--- src/rtl/types_pkg.sv ---
// Shared types for the rename/dispatch boundary.
package types_pkg;
    typedef struct packed {
        logic [1:0]  fu;       // 0=ALU, 1=BR, 2=LSU
        logic [5:0]  tag;
        logic [15:0] payload;
    } rename_data;
endpackage

--- src/rtl/dispatch_ctrl_if.sv ---
// Rename -> dispatch -> RS/ROB handshake bundle.
interface dispatch_ctrl_if #(parameter int NUM_RS = 3);
    import types_pkg::*;

    logic              rn_valid;
    rename_data        rn_data;
    logic              rn_ready;
    logic [NUM_RS-1:0] rs_full;
    logic [NUM_RS-1:0] rs_di_en;
    rename_data        di_data;
    logic              rob_full;
    logic              rob_alloc;

    modport master (
        output rn_valid, rn_data, rs_full, rob_full,
        input  rn_ready, rs_di_en, di_data, rob_alloc
    );

    modport slave (
        input  rn_valid, rn_data, rs_full, rob_full,
        output rn_ready, rs_di_en, di_data, rob_alloc
    );
endinterface

--- src/rtl/dispatch_ctrl.sv ---
// Dispatch controller: one-entry skid register steering renamed ops to RS by FU class,
// with ROB/RS back-pressure, mispredict blackout and saturating stall counters.
module dispatch_ctrl
    import types_pkg::*;
#(
    parameter int NUM_RS       = 3,
    parameter int FLUSH_CYCLES = 2,
    parameter int CNT_W        = 16
) (
    input  logic             clk,
    input  logic             reset,
    dispatch_ctrl_if.slave   dif,
    input  logic             mispredict,
    output logic             flushing,
    output logic             bad_fu,
    output logic [CNT_W-1:0] stall_rob_cnt,
    output logic [CNT_W-1:0] stall_rs_cnt
);

    typedef enum logic {RUN, FLUSH} state_t;

    localparam logic [2:0] FLUSH_LD = 3'(FLUSH_CYCLES);

    state_t            state_q, state_d;
    logic [2:0]        fcnt_q, fcnt_d;
    rename_data        hold_q;
    logic              hold_vld_q;

    logic              run;
    logic              fu_ok;
    logic              rs_blk;
    logic              fire;
    logic              drop;
    logic              rdy;
    logic              stall;
    logic [NUM_RS-1:0] en;

    function automatic logic [CNT_W-1:0] sat_inc(input logic [CNT_W-1:0] v);
        return (&v) ? v : v + 1'b1;
    endfunction

    // Steering: a mispredict in a RUN cycle kills the held op before it can strobe.
    always_comb begin
        run    = (state_q == RUN);
        fu_ok  = (int'(hold_q.fu) < NUM_RS);
        rs_blk = 1'b0;
        for (int i = 0; i < NUM_RS; i++)
            if (int'(hold_q.fu) == i) rs_blk = dif.rs_full[i];
        fire   = run && !mispredict && hold_vld_q && fu_ok && !dif.rob_full && !rs_blk;
        drop   = run && !mispredict && hold_vld_q && !fu_ok;
        stall  = run && !mispredict && hold_vld_q && fu_ok && !fire;
        rdy    = reset && run && !mispredict && (!hold_vld_q || fire || drop);
        en     = '0;
        for (int i = 0; i < NUM_RS; i++)
            if (int'(hold_q.fu) == i) en[i] = fire;
    end

    assign dif.rs_di_en  = en;
    assign dif.rob_alloc = fire;
    assign dif.di_data   = hold_q;
    assign dif.rn_ready  = rdy;
    assign bad_fu        = drop;

    always_comb begin
        state_d  = state_q;
        fcnt_d   = fcnt_q;
        flushing = 1'b0;
        case (state_q)
            RUN: begin
                if (mispredict) begin
                    state_d = FLUSH;
                    fcnt_d  = FLUSH_LD;
                end
            end
            FLUSH: begin
                flushing = 1'b1;
                if (mispredict) begin
                    fcnt_d = FLUSH_LD;
                end else if (fcnt_q <= 3'd1) begin
                    state_d = RUN;
                    fcnt_d  = 3'd0;
                end else begin
                    fcnt_d = fcnt_q - 3'd1;
                end
            end
            default: begin
                state_d = RUN;
                fcnt_d  = 3'd0;
            end
        endcase
    end

    always_ff @(posedge clk or negedge reset) begin
        if (!reset) begin
            state_q <= RUN;
            fcnt_q  <= 3'd0;
        end else begin
            state_q <= state_d;
            fcnt_q  <= fcnt_d;
        end
    end

    always_ff @(posedge clk or negedge reset) begin
        if (!reset) begin
            hold_vld_q <= 1'b0;
            hold_q     <= '0;
        end else if (run && mispredict) begin
            hold_vld_q <= 1'b0;
        end else if (dif.rn_valid && rdy) begin
            hold_vld_q <= 1'b1;
            hold_q     <= dif.rn_data;
        end else if (fire || drop) begin
            hold_vld_q <= 1'b0;
        end
    end

    // ROB-full takes priority when both ROB and the target RS are full.
    always_ff @(posedge clk or negedge reset) begin
        if (!reset) begin
            stall_rob_cnt <= '0;
            stall_rs_cnt  <= '0;
        end else if (stall) begin
            if (dif.rob_full) stall_rob_cnt <= sat_inc(stall_rob_cnt);
            else              stall_rs_cnt  <= sat_inc(stall_rs_cnt);
        end
    end

    a_one_strobe: assert property (@(posedge clk) disable iff (!reset)
        $onehot0(dif.rs_di_en) && (dif.rob_alloc == (|dif.rs_di_en)));

endmodule

--- src/flat_wrapper.sv ---
// flat-port wrapper written by rule: the top's interface ports become plain ports
module dispatch_ctrl_flat import types_pkg::*;
#(
    parameter int NUM_RS       = 3,
    parameter int FLUSH_CYCLES = 2,
    parameter int CNT_W        = 16
)
  (clk, reset, mispredict, flushing, bad_fu, stall_rob_cnt, stall_rs_cnt, dif_rn_valid, dif_rn_data, dif_rs_full, dif_rob_full, dif_rn_ready, dif_rs_di_en, dif_di_data, dif_rob_alloc);
  dispatch_ctrl_if #(.NUM_RS(NUM_RS)) dif_i ();
  input  logic clk;
  input  logic reset;
  input  logic mispredict;
  output logic flushing;
  output logic bad_fu;
  output logic [CNT_W-1:0] stall_rob_cnt;
  output logic [CNT_W-1:0] stall_rs_cnt;
  input wire logic [$bits(dif_i.rn_valid)-1:0] dif_rn_valid;
  input wire logic [$bits(dif_i.rn_data)-1:0] dif_rn_data;
  input wire logic [$bits(dif_i.rs_full)-1:0] dif_rs_full;
  input wire logic [$bits(dif_i.rob_full)-1:0] dif_rob_full;
  output wire logic [$bits(dif_i.rn_ready)-1:0] dif_rn_ready;
  output wire logic [$bits(dif_i.rs_di_en)-1:0] dif_rs_di_en;
  output wire logic [$bits(dif_i.di_data)-1:0] dif_di_data;
  output wire logic [$bits(dif_i.rob_alloc)-1:0] dif_rob_alloc;
  assign dif_i.rn_valid = dif_rn_valid;
  assign dif_i.rn_data = dif_rn_data;
  assign dif_i.rs_full = dif_rs_full;
  assign dif_i.rob_full = dif_rob_full;
  assign dif_rn_ready = dif_i.rn_ready;
  assign dif_rs_di_en = dif_i.rs_di_en;
  assign dif_di_data = dif_i.di_data;
  assign dif_rob_alloc = dif_i.rob_alloc;
  dispatch_ctrl #(.NUM_RS(NUM_RS), .FLUSH_CYCLES(FLUSH_CYCLES), .CNT_W(CNT_W)) u_core (.clk(clk), .reset(reset), .dif(dif_i), .mispredict(mispredict), .flushing(flushing), .bad_fu(bad_fu), .stall_rob_cnt(stall_rob_cnt), .stall_rs_cnt(stall_rs_cnt));
endmodule
--- config.mk ---
export PLATFORM = asap7
export DESIGN_NAME = dispatch_ctrl_flat
export DESIGN_NICKNAME = d
export VERILOG_FILES = /design/src/rtl/types_pkg.sv /design/src/rtl/dispatch_ctrl_if.sv /design/src/rtl/dispatch_ctrl.sv /design/src/flat_wrapper.sv
export SDC_FILE = /design/constraint.sdc
export NUM_CORES = 1
export LEC_CHECK = 0
export ABC_CLOCK_PERIOD_IN_PS = 1069
export BUFFER_PORTS_ARGS = -buffer_cell BUFx4_ASAP7_75t_R
export CORE_MARGIN = 3
export CORE_UTILIZATION = 50
export CORNER = WC
export CTS_BUF_LIST = BUFx8_ASAP7_75t_R
export DETAILED_ROUTE_END_ITERATION = 12
export PLACE_DENSITY = 0.77
export SYNTH_ARGS = -nofsm -noshare
export SYNTH_HDL_FRONTEND = slang
export SYNTH_SLANG_ARGS = --single-unit
--- constraint.sdc ---
# times in ps, capacitances in fF
create_clock -name clk -period 1069 [get_ports clk]
set_input_delay 53.45 -clock clk [delete_from_list [all_inputs] [get_ports clk]]
set_output_delay 53.45 -clock clk [all_outputs]
set_load 5 [all_outputs]
# ---- Word-level counts from Yosys, hierarchy flattened
# Index checks and enable logic that the tools add are counted.
dict set report totals {
  ff_bits 61
  output_inout_bits 63
}
dict set report classes {
  addsub 3
  magnitude_cmp 2
  eq_ne 3
  muxes 18
  bitwise 5
  n_reduce_logical 28
}
# op count
set ops {}
lappend ops {{adder 16 x 1 -> 16 bit, second input constant} 2}
lappend ops {{AND reduction 16 bit} 2}
lappend ops {{2-to-1 mux 1 bit} 13}
lappend ops {{logical AND 1 bit} 12}
lappend ops {{2-to-1 mux 3 bit} 3}
lappend ops {{zero test 1 bit} 6}
lappend ops {{case mux 3 bit (2 select lines)} 1}
lappend ops {{AND reduction 3 bit} 2}
lappend ops {{NOT 1 bit} 5}
lappend ops {{equality test 2 bit, second input constant} 2}
lappend ops {{less-or-equal comparator 3 x 1 -> 1 bit, second input constant} 1}
lappend ops {{logical OR 1 bit} 3}
lappend ops {{nonzero test 3 bit} 1}
lappend ops {{subtractor 3 x 1 -> 3 bit, second input constant} 1}
lappend ops {{zero test 2 bit} 1}
lappend ops {{less-than comparator 2 bit, second input constant} 1}
lappend ops {{!= test 2 bit, second input constant} 1}
lappend ops {{case mux 1 bit (2 select lines)} 1}
lappend ops {{AND reduction 2 bit} 1}

# ---- Logic depth before layout (Yosys ltp)
# Gate-level depths: netlist of run 1.
dict set report depth {
  word_depth 12
  depth_mapped 8
  mapped_depth_nobuf 6
}

# ---- Worst setup path before layout of run 1
# OpenSTA, ideal clock, no wires.
dict set report synth_path {
  kind {register to register}
  from {register u_core.stall_rs_cnt[1]}
  to {register u_core.stall_rs_cnt[14]}
  setup_time_ps 11.3
  t_arrival_ps 532.9
  required_time_ps 1057.7
  path_slack_ps 524.8
  path_stages_with_launch 7
  period_less_slack_ps 544.2
  path_cell_list {DFFASRHQNx1 OR5x1 OR4x1 OR4x1 OR5x1 OR3x1 AND2x2}
}
dict set report synth_via {
  elab_chain_cells 3
}
# item line_no
set synth_rtl {}
lappend synth_rtl {{from (decl)} dispatch_ctrl.sv:17} ;# output logic [CNT_W-1:0] stall_rs_cnt
lappend synth_rtl {{from (signal assigned)} dispatch_ctrl.sv:124} ;# else stall_rs_cnt <= sat_inc(stall_rs_cnt);
lappend synth_rtl {{branches (longest 3 deep; another with adder 16 x 1 -> 16 bit)} n/a}
# Parallel ways; which one is timed is not known.
# A chain may end at the register's enable or synchronous reset.

# ---- Final worst setup path of run 1
dict set report layout_path {
  from {register u_core.hold_q, in the netlist u_core.dif.di_data[23]}
  to {output dif_rs_di_en[2]}
}
dict set report layout_via {
  elab_chain_cells 7
}
# item line_no
set layout_rtl {}
lappend layout_rtl {{from (decl)} dispatch_ctrl.sv:26} ;# rename_data hold_q;
lappend layout_rtl {{from (signal assigned)} dispatch_ctrl.sv:111} ;# hold_q <= dif.rn_data;
lappend layout_rtl {{zero test 2 bit} dispatch_ctrl.sv:48} ;# if (int'(hold_q.fu) == i) rs_blk = dif.rs_full[i];
lappend layout_rtl {{2-to-1 mux 1 bit (3 in series)} dispatch_ctrl.sv:48}
lappend layout_rtl {{zero test 1 bit} dispatch_ctrl.sv:49} ;# fire = run && !mispredict && hold_vld_q && fu_ok && !dif.rob_full && !rs_blk;
lappend layout_rtl {{logical AND 1 bit} dispatch_ctrl.sv:49}
lappend layout_rtl {{2-to-1 mux 1 bit *} dispatch_ctrl.sv:55} ;# if (int'(hold_q.fu) == i) en[i] = fire;
lappend layout_rtl {{to (decl)} flat_wrapper.sv:22} ;# output wire logic [$bits(dif_i.rs_di_en)-1:0] dif_rs_di_en;
# Mark *: on every way between the ends. The rest lies on a longest branch, timed or not.

==> results.tsv, run 1 <==
metric	value	unit
outcome	finished, final reports clean	
Clock Sinks	61	
Synth Cell Area	43.46	um^2
YS warnings	1	
crit path kind	reg -> out	
clock share of power	0.291	
final worst-path cycle share	0.5471	
average cell area after synthesis	0.1473	um^2
Top Ports	95	
CTS Buf Count	9	
num rows	33	
Switch Pwr	51.57	uW
peak supply drop	807.9	uV
M3 wire length	435	um
top cell type by total area after synthesis	DFFASRHQNx1	
Final Worst Setup Slack	484.1	ps
routed wl M4	129	um
Comb power frac	0.328	
Setup Fix Bufs, Post-CTS	0	
Post-CTS Resized	0	
reg2reg setup slack	502	ps
Required @ worst endpoint	1016	ps
post-synth cell types	21	
utilization after layout	0.7134	
CTS tree	done	
Synth top area share	0.5320	
final hold vios	0	
multi-input gate area in the final layout	16.84	um^2
drt total wl	1.012	mm
DIE AREA	234.8	um^2
via count	3089	
PortBufs	94	
Setup TNS Final	0	ps
Worst path slowest cell	DFFASRHQNx1	
Slew Limit Fails	0	
die width	15.32	um
Crit. Startpoint	u_core.dif.di_data[23]	
Hold Crit Start	mispredict	
FF-to-FF path depth	6	
final routed DRC violation total	0	
# setup viols final	0	
top post-synthesis cells by area	DFFASRHQNx1, XNOR2x2, OA21x2, INVx1, NAND2x1	
RSZ-0062 raised after global routing	no	
Tmin final	584.9	ps
M2 WL	332	um
Hold/Removal Path Class	in -> reg	
depth of the CTS H-tree	3	
Min-Delay Path Depth	2	
Critical Path Fanout Max	8	
fmax	1710	MHz
Setup crit end kind	output pin	
DR pass1 iterations	4	
Crit Reg-Reg Startpoint	u_core.stall_rs_cnt[1]	
CTS clk-pin slew, worst paths	20	ps
largest net degree at the start of global routing	63	
CP arrival	531	ps
routability cong.	0.5459	
dpl cell area	56.95	um^2
Pleak	657.5	nW
Worst Skew	3.593	ps
flops & latches, synth	61	
Routed Antenna Nets	0	
Area Growth Syn to Fin	35.83	%
final instance area	59.03	um^2
Critical Path Source Type	flip-flop	
routed length per instance	1.946	um
power per cell area	2674	nW/um^2
routed vias/inst	5.940	
Ant. Diodes	0	
switch share	0.3267	
Int Pwr	105.6	uW
register area	23.12	um^2
worst-path cell chain	AND2x2 -> AO21x1 -> AOI211x1 -> AND5x1 -> AND3x1 -> BUFx4	
nets@finish	483	
vias in the first global route	2885	
Seq pwr share	0.381	
CTS Buffer Depth	2	
sequential share of the synthesized area	0.5320	
Max transition margin	0.2761	
Filler cells	455	
hold buffer count at CTS	0	
Post-Synthesis Cells	295	
gr ovfl total	0	
Max-Cap Viols	0	
hpwl dp	819.2	um
initial core utilization	0.5252	
layout cell share with drive strength beyond 1	0.3811	
clock latency on the worst-skew pair	73	ps
Worst Hold Endpoint	u_core.fcnt_q[0]	
gr usage total	0.05317	
FF-to-FF End	u_core.stall_rs_cnt[14]	
DRT iter0 DRCs	63	
Post-Place Worst Slack	507.7	ps
first-pass GRT wire length	1.560	mm
chip height	15.32	um
critical path's largest stage delay	129	ps
Clock Root Buffer	BUFx8	
core area	82.76	um^2
Worst Max-Slew Pin Slew	231.6	ps
registers in the layout, indices dropped and copies added (netlist names):
register	count
u_core.dif.di_data	24
u_core.fcnt_q	3
u_core.hold_vld_q	1
u_core.stall_rob_cnt	16
u_core.stall_rs_cnt	16
u_core.state_q	1
final cells by class:
class / instances / share of cell area
multi-input cells: 161 / 0.2853
clock inverters: 3 / 0.002717
tie cells: 61 / 0.04520
inverters: 62 / 0.04594
flip-flops and latches: 61 / 0.3917
clock buffers: 11 / 0.03260
repair buffers: 95 / 0.1640
well taps: 66 / 0.03260
how the worst max path moves through the flow:
stage | end | slack (ps) | cells after the start
6_report | dif_rs_di_en[2] | 484 | 6
5_1_grt | dif_rs_di_en[2] | 461 | 6
4_1_cts | dif_rs_di_en[2] | 484 | 6
3_5_place_dp | u_core.stall_rs_cnt[14] | 508 | 6
3_3_place_gp | u_core.stall_rs_cnt[14] | 514 | 6
2_1_floorplan | u_core.stall_rs_cnt[14] | 525 | 6
layer usage:
metal  share of wire  GRT usage  vias to the layer above
M1                 -          -                     1184
M2              0.33     0.1009                     1641
M3              0.43    0.09258                      198
M4              0.13    0.03069                       66
M5              0.11    0.04066                        0
M6                 0          0                        0
M7                 0          0                        -
critical path, delay by kind of cell, from the launching register on:
family / cells / cell delay, ps
and+or+nand+nor: 3 / 186
DFF: 1 / 129
AOI/OAI and AO/OA: 2 / 97
buffers and inverters: 1 / 45
synth_stat cells, drive strengths merged:
master	n
NAND2	27
TIEHI	1
AO21	5
AOI211	1
BUF	10
OAI21	10
AND2	10
AND4	2
AND3	6
OR4	12
OR3	19
NOR2	8
OA211	1
OR2	3
OR5	4
OA21	30
AND5	2
XNOR2	21
INV	62
DFFASRHQN	61
power by group through the flow:
stage / clock network [mW] / registers (mW) / logic (mW)
floorplan: 0 / 0.0592 / 0.0355
global placement: 0 / 0.0609 / 0.0522
detailed placement: 0 / 0.0610 / 0.0525
CTS: 0.0465 / 0.0602 / 0.0527
global route: 0.0488 / 0.0607 / 0.0543
finish: 0.0459 / 0.0601 / 0.0518
metrics by stage:
step / hold WS (ps) / total power, mW / instances
floorplan: 25.20 / 0.09464 / 355
global placement: 81.95 / 0.1131 / 506
detailed placement: 82.65 / 0.1136 / 506
CTS: 5.960 / 0.1594 / 520
global route: 3.532 / 0.1638 / 520
finish: 7.293 / 0.1578 / 520
logic make-up after synthesis:
logic type | Yosys count | share of synthesized area
DFF | 61 | 0.5320
buffers and inverters | 72 | 0.07950
and+or+nand+nor | 93 | 0.1959
xor gates and xnor gates | 21 | 0.07749
other | 1 | 0.001006
AOI/OAI and AO/OA | 47 | 0.1141
cells in the final DEF, fill, tap and decap left out:
cell type    count
BUFx4           94
INVx1           63
DFFASRHQNx1     61
TIEHIx1         61
OA21x2          30
NAND2x1         27
XNOR2x2         21
OR3x1           19
OR4x1           12
BUFx8           11
AND2x2          10
OAI21x1         10
NOR2x1           8
AND3x1           6
AO21x1           5
OR5x1            4
OR2x2            3
AND5x1           2
AND4x1           2
INVx2            2
AOI211x1         1
OA211x2          1
BUFx3            1
No activity file was read; power rests on OpenSTA's default activity.
==> inputs of run 2 (changes only) <==
ABC_AREA = 1   (was default)
ABC_CLOCK_PERIOD_IN_PS = 475   (was 1069)
PLACE_DENSITY = 0.79   (was 0.77)
clock period = 475 ps   (was 1069 ps; I/O delays follow)
==> run 2 against run 1 <==
Setup slack worse by 470 ps. Largest power group is now combinational cells. Synthesized area up 22%. Design area up 24%. Final cell count up 30%. Global-route usage up 0.45 points. Sequential share of layout area down 7.6 points. Sequential power rose to 2.6 times the previous value. Combinational power rose to 4.7 times the previous value.
==> results.tsv, run 2 <==
metric	value	unit
outcome	finished, final reports clean	
final instance area	73.19	um^2
Critical Path Fanout Max	6	
final hold vios	0	
Ant. Diodes	0	
Crit. Startpoint	u_core.dif.di_data[22]	
gr ovfl total	0	
Clock Root Buffer	BUFx8	
routability cong.	0.5457	
crit path kind	reg -> reg	
Top delay family on crit path	simple AND/OR/NAND/NOR gates	
core area	102.5	um^2
register area	23.12	um^2
max reg flops	24	
commonest cells after routing, fill and taps aside	INVx1, BUFx4, DFFASRHQNx1, TIEHIx1, OAI21x1	
hold slack final	12.08	ps
first-pass GRT wire length	1.970	mm
Synth top area share	0.4372	
CTS clk-pin slew, worst paths	20	ps
Worst Max-Slew Pin Slew	218.7	ps
Routed Antenna Nets	0	
power per cell area	6828	nW/um^2
Synth Cell Area	52.90	um^2
FF-to-FF path depth	9	
Filler cells	524	
final routed DRC violation total	0	
dpl cell area	68.07	um^2
via count	3886	
CP arrival	505	ps
critical path's largest stage delay	114	ps
top cell type by total area after synthesis	DFFASRHQNx1	
sequential share of the synthesized area	0.4372	
ys flop type	DFFASRHQNx1	
Slew Limit Fails	0	
multi-input gate area in the final layout	24.54	um^2
PortBufs	94	
CTS Buf Count	9	
nets@finish	632	
post-synth cell types	33	
CTS Buffer Depth	2	
Worst path slowest cell	DFFASRHQNx1	
average cell area after synthesis	0.1381	um^2
Hold/Removal Path Class	in -> async	
flops & latches, synth	61	
Crit Reg-Reg Startpoint	u_core.dif.di_data[22]	
depth of the CTS H-tree	3	
final worst-path cycle share	0.9696	
Max transition margin	0.3167	
routed length per instance	1.805	um
hpwl dp	969.6	um
drt total wl	1.224	mm
Post-Synthesis Cells	383	
layout cell share with drive strength beyond 1	0.3642	
M2 WL	381	um
routed vias/inst	5.732	
DR pass1 iterations	4	
routed wl M4	235	um
num rows	37	
DIE AREA	265.2	um^2
YS warnings	1	
Most common cell on crit path	NOR2x2	
Tmin final	460.6	ps
die width	16.29	um
Required @ worst endpoint	519	ps
Worst Path Buf+Inv	2	
top post-synthesis cells by area	DFFASRHQNx1, OAI21x1, INVx1, NAND2x1, XOR2x2	
critical path depth	9	
peak supply drop	3351	uV
fmax	2171	MHz
Worst Skew	3.533	ps
# setup viols final	0	
Clock Sinks	61	
Synth top cells by count	INVx1, DFFASRHQNx1, OAI21x1, NAND2x1, NOR2x1	
chip height	16.29	um
cell with the most instances after synthesis	INVx1	
vias in the first global route	3842	
clock latency on the worst-skew pair	73	ps
Top Ports	95	
DRT iter0 DRCs	79	
Area Growth Syn to Fin	38.37	%
initial core utilization	0.5161	
largest net degree at the start of global routing	62	
Pleak	844.1	nW
Setup crit end kind	flip-flop	
M3 wire length	557	um
Max-Cap Viols	0	
worst-path cell chain	AND2x2 -> AO21x1 -> NOR2x2 -> BUFx3 -> NOR2x2 -> BUFx2 -> NAND2x1 -> AOI21x1 -> XOR2x2	
CTS tree	done	
gr usage total	0.05767	
post-synthesis async set-or-reset flop share	1.000	
Critical Path Source Type	flip-flop	
[run 2: cell types whose count changed in the layout (fill, tap and decap cells not counted), sizes merged, moves of 12 or more]
cell	before	now
AOI21	0	18
OR4	12	0
XNOR2	21	1
OR3	19	3
BUF	106	163
NOR2	8	29
XOR2	0	16
OA21	30	0
INV	65	105
OAI21	10	59
[run 2: final timing paths]
path                                            endpoint  slack (ps)
max in group asynchronous       u_core.stall_rob_cnt[11]         405
min in group clk                   u_core.dif.di_data[3]          14
worst max register to register    u_core.stall_rs_cnt[7]          14
worst min register to register   u_core.stall_rob_cnt[7]          84
worst max-delay path              u_core.stall_rs_cnt[7]          14
worst min-delay path              u_core.dif.di_data[13]          12
[run 2: repair_timing]
item	CTS	global route
setup endpoints to repair	3	45
pin swaps	0	5
hold buffers	25	0
gates resized for setup	0	1
setup buffers	1	14
gates cloned	0	1
hold endpoints to repair	26	0
[run 2: layer usage]
metal	vias up	GRT usage	part of all wire
M7	-	0	0
M6	0	0	0
M5	0	0.01815	0.041
M4	56	0.05508	0.19
M3	229	0.1055	0.46
M2	2065	0.1064	0.31
M1	1536	-	-
[run 2: where the power goes]
group / leakage (nW) / switching [mW] / internal, mW
registers: 136 / 0.0179 / 0.138
logic: 673 / 0.143 / 0.100
clock network: 35.5 / 0.0415 / 0.0573
total: 844 / 0.203 / 0.296
[run 2: layout make-up]
type	instances	area share
well taps	74	0.02948
clock buffers	10	0.02390
flip-flops and latches	61	0.3159
inverters	100	0.06295
clock inverters	5	0.003386
multi-input cells	214	0.3353
tie cells	61	0.03645
repair buffers	153	0.1926
[run 2: kinds of logic after synthesis]
logic type	synth area share
other	0.0008269
buffers and inverters	0.1009
flip-flops	0.4372
XOR/XNOR	0.05154
AND/OR/NAND/NOR	0.2139
AO/OA/AOI/OAI	0.1957
[run 2: metrics by stage]
stage / util / setup WS [ps] / cells / power, mW / setup TNS (ps)
after floorplan: - / 1.215 / 443 / 0.3175 / 0
after global placement: 0.6642 / 5.224 / 622 / 0.3925 / 0
after detailed placement: 0.6642 / 0.7565 / 622 / 0.3958 / 0
after CTS: 0.7021 / 1.510 / 663 / 0.4983 / 0
after global routing: 0.7141 / -3.404 / 678 / 0.5203 / -17.79
final: 0.7141 / 14.42 / 678 / 0.4997 / 0
[run 2: worst reg2reg max path: stages, from the launching register on]
cell	delay (ps)
DFFASRHQNx1	114
AND2x2	51
AO21x1	41
NOR2x2	26
BUFx3	34
NOR2x2	25
BUFx2	38
NAND2x1	18
AOI21x1	29
XOR2x2	56
